### src/rtl/jedro_1_defines.sv
// Shared types and constants for the jedro_1 instruction-memory arbiter.
package jedro_1_defines;

   localparam int unsigned DATA_WIDTH_DEFAULT            = 32;
   localparam int unsigned IMEM_ARB_STARVE_LIMIT_DEFAULT = 4;
   localparam int unsigned STARVE_CNT_WIDTH              = 4;

   typedef enum logic {
      ARB_NORMAL,
      ARB_LOCK
   } arb_state_e;

   typedef enum logic {
      PORT_IFU,
      PORT_LSU
   } arb_port_e;

   // Records which port owns the read currently in flight.
   typedef struct packed {
      logic      valid;
      arb_port_e port;
   } arb_owner_t;

endpackage

### src/rtl/jedro_1_sat_counter.sv
// Saturating up-counter with clear (highest priority), hold and increment controls.
module jedro_1_sat_counter #(
   parameter int unsigned WIDTH = 4,
   parameter int unsigned LIMIT = 4
) (
   input  logic             clk_i,
   input  logic             rst_i,
   input  logic             clr_i,
   input  logic             hold_i,
   input  logic             inc_i,
   output logic [WIDTH-1:0] cnt_o
);

   always_ff @(posedge clk_i) begin
      if (rst_i || clr_i) begin
         cnt_o <= '0;
      end else if (hold_i) begin
         cnt_o <= cnt_o;
      end else if (inc_i && (cnt_o != WIDTH'(LIMIT))) begin
         cnt_o <= cnt_o + WIDTH'(1);
      end
   end

endmodule

### src/rtl/jedro_1_imem_arbiter.sv
// Arbitrates the single-port instruction SPROM between IFU and LSU, with LSU lock and IFU starvation guard.
// Optional conflict statistics counter enabled by defining JEDRO_1_IMEM_ARB_STATS_EN.
module jedro_1_imem_arbiter
   import jedro_1_defines::*;
#(
   parameter int unsigned DATA_WIDTH   = DATA_WIDTH_DEFAULT,
   parameter int unsigned STARVE_LIMIT = IMEM_ARB_STARVE_LIMIT_DEFAULT
) (
   input  logic                  clk_i,
   input  logic                  rst_i,
   input  logic                  ifu_req_i,
   input  logic [DATA_WIDTH-1:0] ifu_addr_i,
   output logic                  ifu_gnt_o,
   output logic                  ifu_rvalid_o,
   output logic [DATA_WIDTH-1:0] ifu_rdata_o,
   input  logic                  lsu_req_i,
   input  logic [DATA_WIDTH-1:0] lsu_addr_i,
   input  logic                  lsu_lock_i,
   output logic                  lsu_gnt_o,
   output logic                  lsu_rvalid_o,
   output logic [DATA_WIDTH-1:0] lsu_rdata_o,
   output logic                  mem_en_o,
   output logic [DATA_WIDTH-1:0] mem_addr_o,
   input  logic [DATA_WIDTH-1:0] mem_rdata_i
`ifdef JEDRO_1_IMEM_ARB_STATS_EN
   ,
   output logic [31:0]           conflict_cnt_o
`endif
);

   arb_state_e                  state_q, state_d;
   arb_owner_t                  owner_q, owner_d;
   logic [STARVE_CNT_WIDTH-1:0] starve_cnt;
   logic                        locked_c;
   logic                        starve_hit_c;

   // Lock only holds while the line stays high; the release cycle already arbitrates normally.
   assign locked_c     = (state_q == ARB_LOCK) && lsu_lock_i;
   assign starve_hit_c = (starve_cnt == STARVE_CNT_WIDTH'(STARVE_LIMIT));

   always_ff @(posedge clk_i) begin
      if (rst_i) begin
         state_q <= ARB_NORMAL;
         owner_q <= '0;
      end else begin
         state_q <= state_d;
         owner_q <= owner_d;
      end
   end

   always_comb begin
      ifu_gnt_o = 1'b0;
      lsu_gnt_o = 1'b0;
      state_d   = state_q;
      if (!rst_i) begin
         if (locked_c) begin
            lsu_gnt_o = lsu_req_i;
         end else if (ifu_req_i && lsu_req_i) begin
            ifu_gnt_o = starve_hit_c;
            lsu_gnt_o = !starve_hit_c;
         end else begin
            ifu_gnt_o = ifu_req_i;
            lsu_gnt_o = lsu_req_i;
         end
      end
      case (state_q)
         ARB_NORMAL: if (lsu_gnt_o && lsu_lock_i) state_d = ARB_LOCK;
         ARB_LOCK:   if (!lsu_lock_i)             state_d = ARB_NORMAL;
         default:                                 state_d = ARB_NORMAL;
      endcase
   end

   always_comb begin
      owner_d.valid = ifu_gnt_o || lsu_gnt_o;
      owner_d.port  = ifu_gnt_o ? PORT_IFU : PORT_LSU;
   end

   assign mem_en_o   = ifu_gnt_o || lsu_gnt_o;
   assign mem_addr_o = ifu_gnt_o ? ifu_addr_i : (lsu_gnt_o ? lsu_addr_i : '0);

   // A read in flight when reset hits is dropped.
   assign ifu_rvalid_o = !rst_i && owner_q.valid && (owner_q.port == PORT_IFU);
   assign lsu_rvalid_o = !rst_i && owner_q.valid && (owner_q.port == PORT_LSU);
   assign ifu_rdata_o  = ifu_rvalid_o ? mem_rdata_i : '0;
   assign lsu_rdata_o  = lsu_rvalid_o ? mem_rdata_i : '0;

   jedro_1_sat_counter #(
      .WIDTH (STARVE_CNT_WIDTH),
      .LIMIT (STARVE_LIMIT)
   ) u_starve_cnt (
      .clk_i  (clk_i),
      .rst_i  (rst_i),
      .clr_i  (!ifu_req_i || ifu_gnt_o),
      .hold_i (locked_c),
      .inc_i  (ifu_req_i && !ifu_gnt_o),
      .cnt_o  (starve_cnt)
   );

`ifdef JEDRO_1_IMEM_ARB_STATS_EN
   always_ff @(posedge clk_i) begin
      if (rst_i) begin
         conflict_cnt_o <= '0;
      end else if (ifu_req_i && (lsu_req_i || (state_q == ARB_LOCK))) begin
         conflict_cnt_o <= conflict_cnt_o + 32'd1;
      end
   end
`endif

endmodule
### config.mk
export PLATFORM = ihp-sg13g2
export DESIGN_NAME = jedro_1_imem_arbiter
export DESIGN_NICKNAME = d
export VERILOG_FILES = /design/src/rtl/jedro_1_defines.sv /design/src/rtl/jedro_1_sat_counter.sv /design/src/rtl/jedro_1_imem_arbiter.sv
export SDC_FILE = /design/constraint.sdc
export NUM_CORES = 1
export LEC_CHECK = 0
export BUFFER_PORTS_ARGS = -buffer_cell sg13g2_buf_4
export CORE_MARGIN = 24
export CORE_UTILIZATION = 40
export DETAILED_ROUTE_END_ITERATION = 10
export PLACE_DENSITY_LB_ADDON = 0.08
export RECOVER_POWER = 25
export SETUP_SLACK_MARGIN = 0.05
export SLEW_MARGIN = 20
export SYNTH_ARGS = -nofsm -noshare
export SYNTH_HDL_FRONTEND = slang
export SYNTH_HIERARCHICAL = 1
export SYNTH_SLANG_ARGS = --single-unit
### constraint.sdc
create_clock -name clk_i -period 1.9 [get_ports clk_i]
set_input_delay 0.285 -clock clk_i [delete_from_list [all_inputs] [get_ports clk_i]]
set_output_delay 0.285 -clock clk_i [all_outputs]
set_load 0.005 [all_outputs]
# Word level (Yosys, flattened, before mapping)

Index checks and enable logic that the tools add are counted.

Word-level logic and storage cells: 40
Bits in writable memories: 0
Flip-flop bits (word level): 7
Bits in read-only memories: 0
Bits in latches: 0
Memories kept: 0

$mul: 0
Equal/unequal tests: 2
Bitwise operators: 3
Shift operators: 0
Multiplexer cells: 14
Magnitude comparators: 0
Div/mod/pow operators: 0
Add/subtract/negate cells: 1
Reduce and logical (&&, ||, !) cells: 16

Operators with widths:

| cell                  | count |
|---|---|
| $mux W32              | 4 |
| $mux W1               | 9 |
| $logic_and A1 B1 Y1   | 8 |
| $add A4 B1 Y4 const B | 1 |
| $eq A4 B3 Y1 const B  | 1 |
| $logic_not A1 Y1      | 4 |
| $ne A4 B3 Y1 const B  | 1 |
| $logic_or A1 B1 Y1    | 3 |
| $not A1 Y1            | 3 |
| $pmux W1 S2           | 1 |
| $reduce_and A2 Y1     | 1 |

# Depth between registers and ports, before layout

Depth in word-level cells: 8
Mapped depth: 9
Depth with buffers taken out: 8

# Modules after synthesis

Netlist, hierarchy kept.

By module, submodules not included:

| module               | instances | cells an instance | area each (µm²) |
|---|---|---|---|
| jedro_1_imem_arbiter | 1         | 214               | 2278.9 |
| jedro_1_sat_counter  | 1         | 19                | 368.3 |

# Worst setup path before layout

No wires, ideal clock.

Path type: input-to-reg
Start: in lsu_req_i
End: reg u_starve_cnt.cnt_o[3]
Path slack: 773 ps
Stages: 9
Library setup time: 127 ps
Arrival time: 1000 ps
Path through: buf_8 inv_2 a21oi_2 nor3_1 nor2b_1 nor2b_2 nand4_1 xor2_1 nor3_2

Cells in the longest elaborated chain, start to end: 8
Elaborated cells on any way between the ends: 10
Classes of those cells: mux: 3; reduce/logical: 7

RTL lines:

| element                     | line                       | text |
|---|---|---|
| start: declaration          | jedro_1_imem_arbiter.sv:16 | `input logic lsu_req_i,` |
| $logic_and A1 B1 Y1 *       | jedro_1_imem_arbiter.sv:58 | `end else if (ifu_req_i && lsu_req_i) begin` |
| $mux W1 *                   | jedro_1_imem_arbiter.sv:58 |  |
| $mux W1 *                   | jedro_1_imem_arbiter.sv:56 | `if (locked_c) begin` |
| $mux W1 *                   | jedro_1_imem_arbiter.sv:55 | `if (!rst_i) begin` |
| via ifu_gnt_o               | jedro_1_imem_arbiter.sv:13 | `output logic ifu_gnt_o,` |
| $logic_not A1 Y1            | jedro_1_imem_arbiter.sv:95 | `.inc_i (ifu_req_i && !ifu_gnt_o),` |
| $logic_and A1 B1 Y1         | jedro_1_imem_arbiter.sv:95 |  |
| $logic_and A1 B1 Y1         | jedro_1_sat_counter.sv:19  | `end else if (inc_i && (cnt_o != WIDTH'(LIMIT))) begin` |
| $reduce_and A2 Y1 (no line) | -                          |  |
| end signal: assignment      | jedro_1_sat_counter.sv:18  | `cnt_o <= cnt_o;` |
| end signal: assignment      | jedro_1_sat_counter.sv:20  | `cnt_o <= cnt_o + WIDTH'(1);` |
| end: declaration            | jedro_1_sat_counter.sv:11  | `output logic [WIDTH-1:0] cnt_o` |

The timed path passes the listed nets; every way through them passes the cells marked *.
A chain may end at the register's enable or synchronous reset.

# Worst setup path in the final report

Start: reg u_starve_cnt.cnt_o[2]
End: out mem_addr_o[22]

Cells in the longest elaborated chain, start to end: 7
Elaborated cells on any way between the ends: 10
Classes of those cells: eq/ne: 1; mux: 8; reduce/logical: 1

RTL lines:

| element          | line                       | text |
|---|---|---|
| $eq A4 B3 Y1 *   | jedro_1_imem_arbiter.sv:39 | `assign starve_hit_c = (starve_cnt == STARVE_CNT_WIDTH'(STARVE_LIMIT));` |
| $logic_not A1 Y1 | jedro_1_imem_arbiter.sv:60 | `lsu_gnt_o = !starve_hit_c;` |
| $mux W1          | jedro_1_imem_arbiter.sv:58 |  |
| $mux W1          | jedro_1_imem_arbiter.sv:56 |  |
| $mux W1          | jedro_1_imem_arbiter.sv:55 |  |
| $mux W32         | jedro_1_imem_arbiter.sv:79 | `assign mem_addr_o = ifu_gnt_o ? ifu_addr_i : (lsu_gnt_o ? lsu_addr_i : '0);` |
| $mux W32 *       | jedro_1_imem_arbiter.sv:79 |  |
| end: declaration | jedro_1_imem_arbiter.sv:23 | `output logic [DATA_WIDTH-1:0] mem_addr_o,` |

Every way passes the cells marked *; elsewhere a longest branch is shown, timed or not.

==> PnR_summary.wiki <==
{| class="wikitable"
! Metric !! Value
|-
| Number of sinks handled by clock tree synthesis || 7
|-
| Hold Buf Count CTS || 0
|-
| Layout Nets || 552
|-
| Flop2flop setup slack || 0.60 ns
|-
| Total routing resource utilization after global routing || 11.0%
|-
| Final hold vios || 0
|-
| Worst-path cell with the longest stage delay || sg13g2_dfrbpq_1
|-
| Number of clock buffers inserted by TritonCTS || 3
|-
| Total number of placement rows || 20
|-
| Global-route wire length before repair || 19300 um
|-
| Kind of start point of the critical path || flip-flop
|-
| Cell Chain, Critical Path || nor2b_1 -> a21oi_1 -> or2_1 -> buf_2 -> buf_1 -> o21ai_1 -> buf_4
|-
| Number of endpoints failing setup at the final stage || 0
|-
| Gates resized, CTS repair || 0
|-
| Worst min-delay path class || in -> reg
|-
| Warning count from the yosys run || 4
|-
| H-tree levels || 1
|-
| Weighted congestion at the end of routability-driven global placement || 0.646
|-
| Power per Cell Area || 116 nW/um^2
|-
| Count of unresolved DRC violations after routing || 0
|-
| Clock input transition at the sequential cells of the worst setup and hold paths || 0.04 ns
|-
| Area of the core region || 6130 sq um
|-
| Cell count after synthesis || 233
|-
| Number of global-route vias before repair || 2288
|-
| Post-route ant nets || 0
|-
| Largest fanout on the critical path || 8
|-
| DIE AREA || 16700 sq um
|-
| Share of synthesized area occupied by flip-flops and latches || 13.0%
|-
| Highest clock rate || 601 MHz
|-
| Number of violations of the max-capacitance limit || 0
|-
| Leakage power summed over all cells || 112 nW
|-
| Post-synthesis cell area || 2650 sq um
|-
| Count of input and output buffers || 201
|-
| Kind of critical path || reg -> out
|-
| Via-to-Cell Ratio || 5.42
|-
| Maximum clock skew at final layout || 0.00302 ns
|-
| Effective utilization at floorplan || 43.2%
|-
| Tap cells || 0
|-
| Die Y || 129 um
|-
| Setup TNS after final layout || 0 ns
|-
| Clock root buffer || sg13g2_buf_4
|-
| Via Count || 2438
|-
| TritonCTS clock tree || done
|-
| Maximum root-to-sink buffer count || 2
|-
| Total congestion overflow after global routing || 0
|-
| Fraction of layout instances using a drive strength above 1 || 42.4%
|-
| Width of the die || 129 um
|-
| Iter 0 DRT Violations || 198
|-
| Metal4 WL post-DR || 304 um
|-
| Pins over their fanout limit || 0
|-
| Status || finished, final reports clean
|-
| Tightest Pin Transition || 0.202 ns
|-
| Endpoint kind of the worst setup timing path || output pin
|-
| Number of storage elements in the synthesis netlist || 7
|-
| Period utilisation layout || 87.5%
|-
| Uppermost routed layer || Metal4
|-
| Tmin final || 1.66 ns
|-
| Stage delay of the slowest cell on the critical path || 0.22 ns
|-
| Wire length on Metal2 || 7550 um
|-
| Number of distinct library cell variants in the gate-level netlist after synthesis || 27
|-
| Slew Limit Headroom || 91.9%
|-
| Top-level port count || 202
|-
| HPWL reported at the end of detailed placement || 13000 um
|-
| Routed length on Metal3 || 6400 um
|-
| Number of search-and-repair iterations in the first detailed-routing pass || 6
|-
| Antenna diode instance count || 0
|-
| WL per Instance || 31.7 um
|-
| Hold WS || 0.302 ns
|-
| Initial antenna violation count || 0
|-
| Max-slew violations || 0
|-
| Number of post-CTS setup repair buffers || 0
|-
| Area delta synth->final || 103%
|-
| Largest net degree at the start of global routing || 9
|-
| Data required, critical path || 1.62 ns
|-
| Avg Inst Size Synth || 11.4 sq um
|-
| Detailed-route wire length || 14300 um
|-
| Arr. time, crit path || 1.38 ns
|-
| Unrepaired setup endpoints after global routing || false
|-
| Peak ir drop on the vdd network || 0.00293 V
|-
| Worst skew pair latency || 0.16 ns
|}
[stage by stage]
step	total power (W)	utilization (%)	setup slack, ns	cell area, sq um	instances
floorplan	0.000320	-	0.773	2680	238
global placement	0.000525	88.0	0.412	5390	446
detailed placement	0.000534	88.0	0.341	5390	446
CTS	0.000630	88.8	0.275	5440	450
global route	0.000655	87.6	0.134	5370	450
finish	0.000625	87.6	0.237	5370	450
[placed cells by master (no fill, tap or decap)]
cell / netlist / final
sg13g2_or2_1: 1 / 1
sg13g2_a21oi_1: 3 / 4
sg13g2_tiehi: 2 / 7
sg13g2_nor2_1: 0 / 1
sg13g2_xor2_1: 3 / 3
sg13g2_and3_1: 1 / 1
sg13g2_nand4_1: 34 / 34
sg13g2_inv_1: 3 / 4
sg13g2_nand3_1: 1 / 1
sg13g2_nand2b_1: 2 / 2
sg13g2_buf_1: 8 / 38
sg13g2_nand2_1: 34 / 35
sg13g2_and2_1: 66 / 66
sg13g2_dfrbpq_1: 7 / 7
sg13g2_mux2_2: 1 / 1
sg13g2_nor3_1: 5 / 5
sg13g2_dlygate4sd2_1: 0 / 12
sg13g2_nor3_2: 1 / 1
sg13g2_buf_4: 1 / 185
sg13g2_nor2b_1: 3 / 5
sg13g2_inv_2: 1 / 1
sg13g2_buf_2: 7 / 3
sg13g2_o21ai_1: 33 / 33
[path summary, 6_finish.rpt]
| check | endpoint | cells past startpoint | from |
|---|---|---|---|
| max reg2reg | u_starve_cnt/cnt_o[3] | 8 | u_starve_cnt/cnt_o[0] |
| max | mem_addr_o[22] | 7 | u_starve_cnt/cnt_o[2] |
| min | state_q | 3 | lsu_lock_i |
| min reg2reg | state_q | 2 | state_q |
[synth_stat cells]
library cell	instances	area share, %
sg13g2_dfrbpq_1	7	13
sg13g2_nor2b_1	3	1.0
sg13g2_o21ai_1	33	11
sg13g2_a21oi_1	3	1.0
sg13g2_a21oi_2	1	0.55
sg13g2_nor3_2	1	0.62
sg13g2_tiehi	2	0.55
sg13g2_inv_2	1	0.27
sg13g2_buf_4	1	0.55
sg13g2_and2_1	66	23
sg13g2_nand2_1	34	9.3
sg13g2_nand2b_1	2	0.69
sg13g2_inv_1	3	0.62
sg13g2_and3_1	1	0.48
sg13g2_xor2_1	3	1.6
sg13g2_nand4_1	34	14
sg13g2_nand3_1	1	0.34
sg13g2_mux2_2	1	0.75
sg13g2_nor2b_2	2	0.96
sg13g2_nor2_2	1	0.41
sg13g2_or2_1	1	0.34
sg13g2_buf_16	3	5.1
sg13g2_buf_1	8	2.2
sg13g2_nor3_1	5	1.7
sg13g2_buf_2	7	2.4
sg13g2_nand2_2	1	0.41
sg13g2_buf_8	8	7.1
[per-layer routing]
layer   vias to the layer above  GRT usage, %
Metal1                     1222             -
Metal3                       75          16.6
Metal4                        0         0.114
Metal2                     1141          28.8
Metal5                        -             0
[state kept, by name (all words and copies together), names as in the netlist]
name,cells
state_q,1
owner_q,2
u_starve_cnt/cnt_o,4
[where the power goes]
group	switching (W)	internal [W]	total, W
logic	0.000123	0.000200	0.000323
clock network	0.0000362	0.0000592	0.0000954
registers	0.00000197	0.000204	0.000206
[critical path, delay by kind of cell, from the launching register on]
| family | cells | cell delay (ns) |
|---|---|---|
| buffers and inverters | 3 | 0.43 |
| AND/OR/NAND/NOR | 2 | 0.32 |
| AO/OA/AOI/OAI | 2 | 0.24 |
| flip-flops | 1 | 0.22 |
[cell families (layout without fill, tap and decap cells)]
| logic type | count (synthesis) | count (layout) | synth area share [%] |
|---|---|---|---|
| simple gates | 152 | 152 | 52.9 |
| compound gates | 37 | 37 | 12.9 |
| buf+inv | 31 | 243 | 18.3 |
| flops | 7 | 7 | 13.0 |
| xor+xnor | 3 | 3 | 1.64 |
| other cells | 2 | 7 | 0.548 |
| mux | 1 | 1 | 0.754 |
[cell type report]
type,count,area (sq um)
multi-input combinational,193,1790
clock inverter,1,5.44
tie,7,50.8
clock buffer,3,43.5
timing repair buffer,235,3120
sequential,7,343
inverter,4,23.6
fill,238,762
No activity file was read; power rests on OpenSTA's default activity.
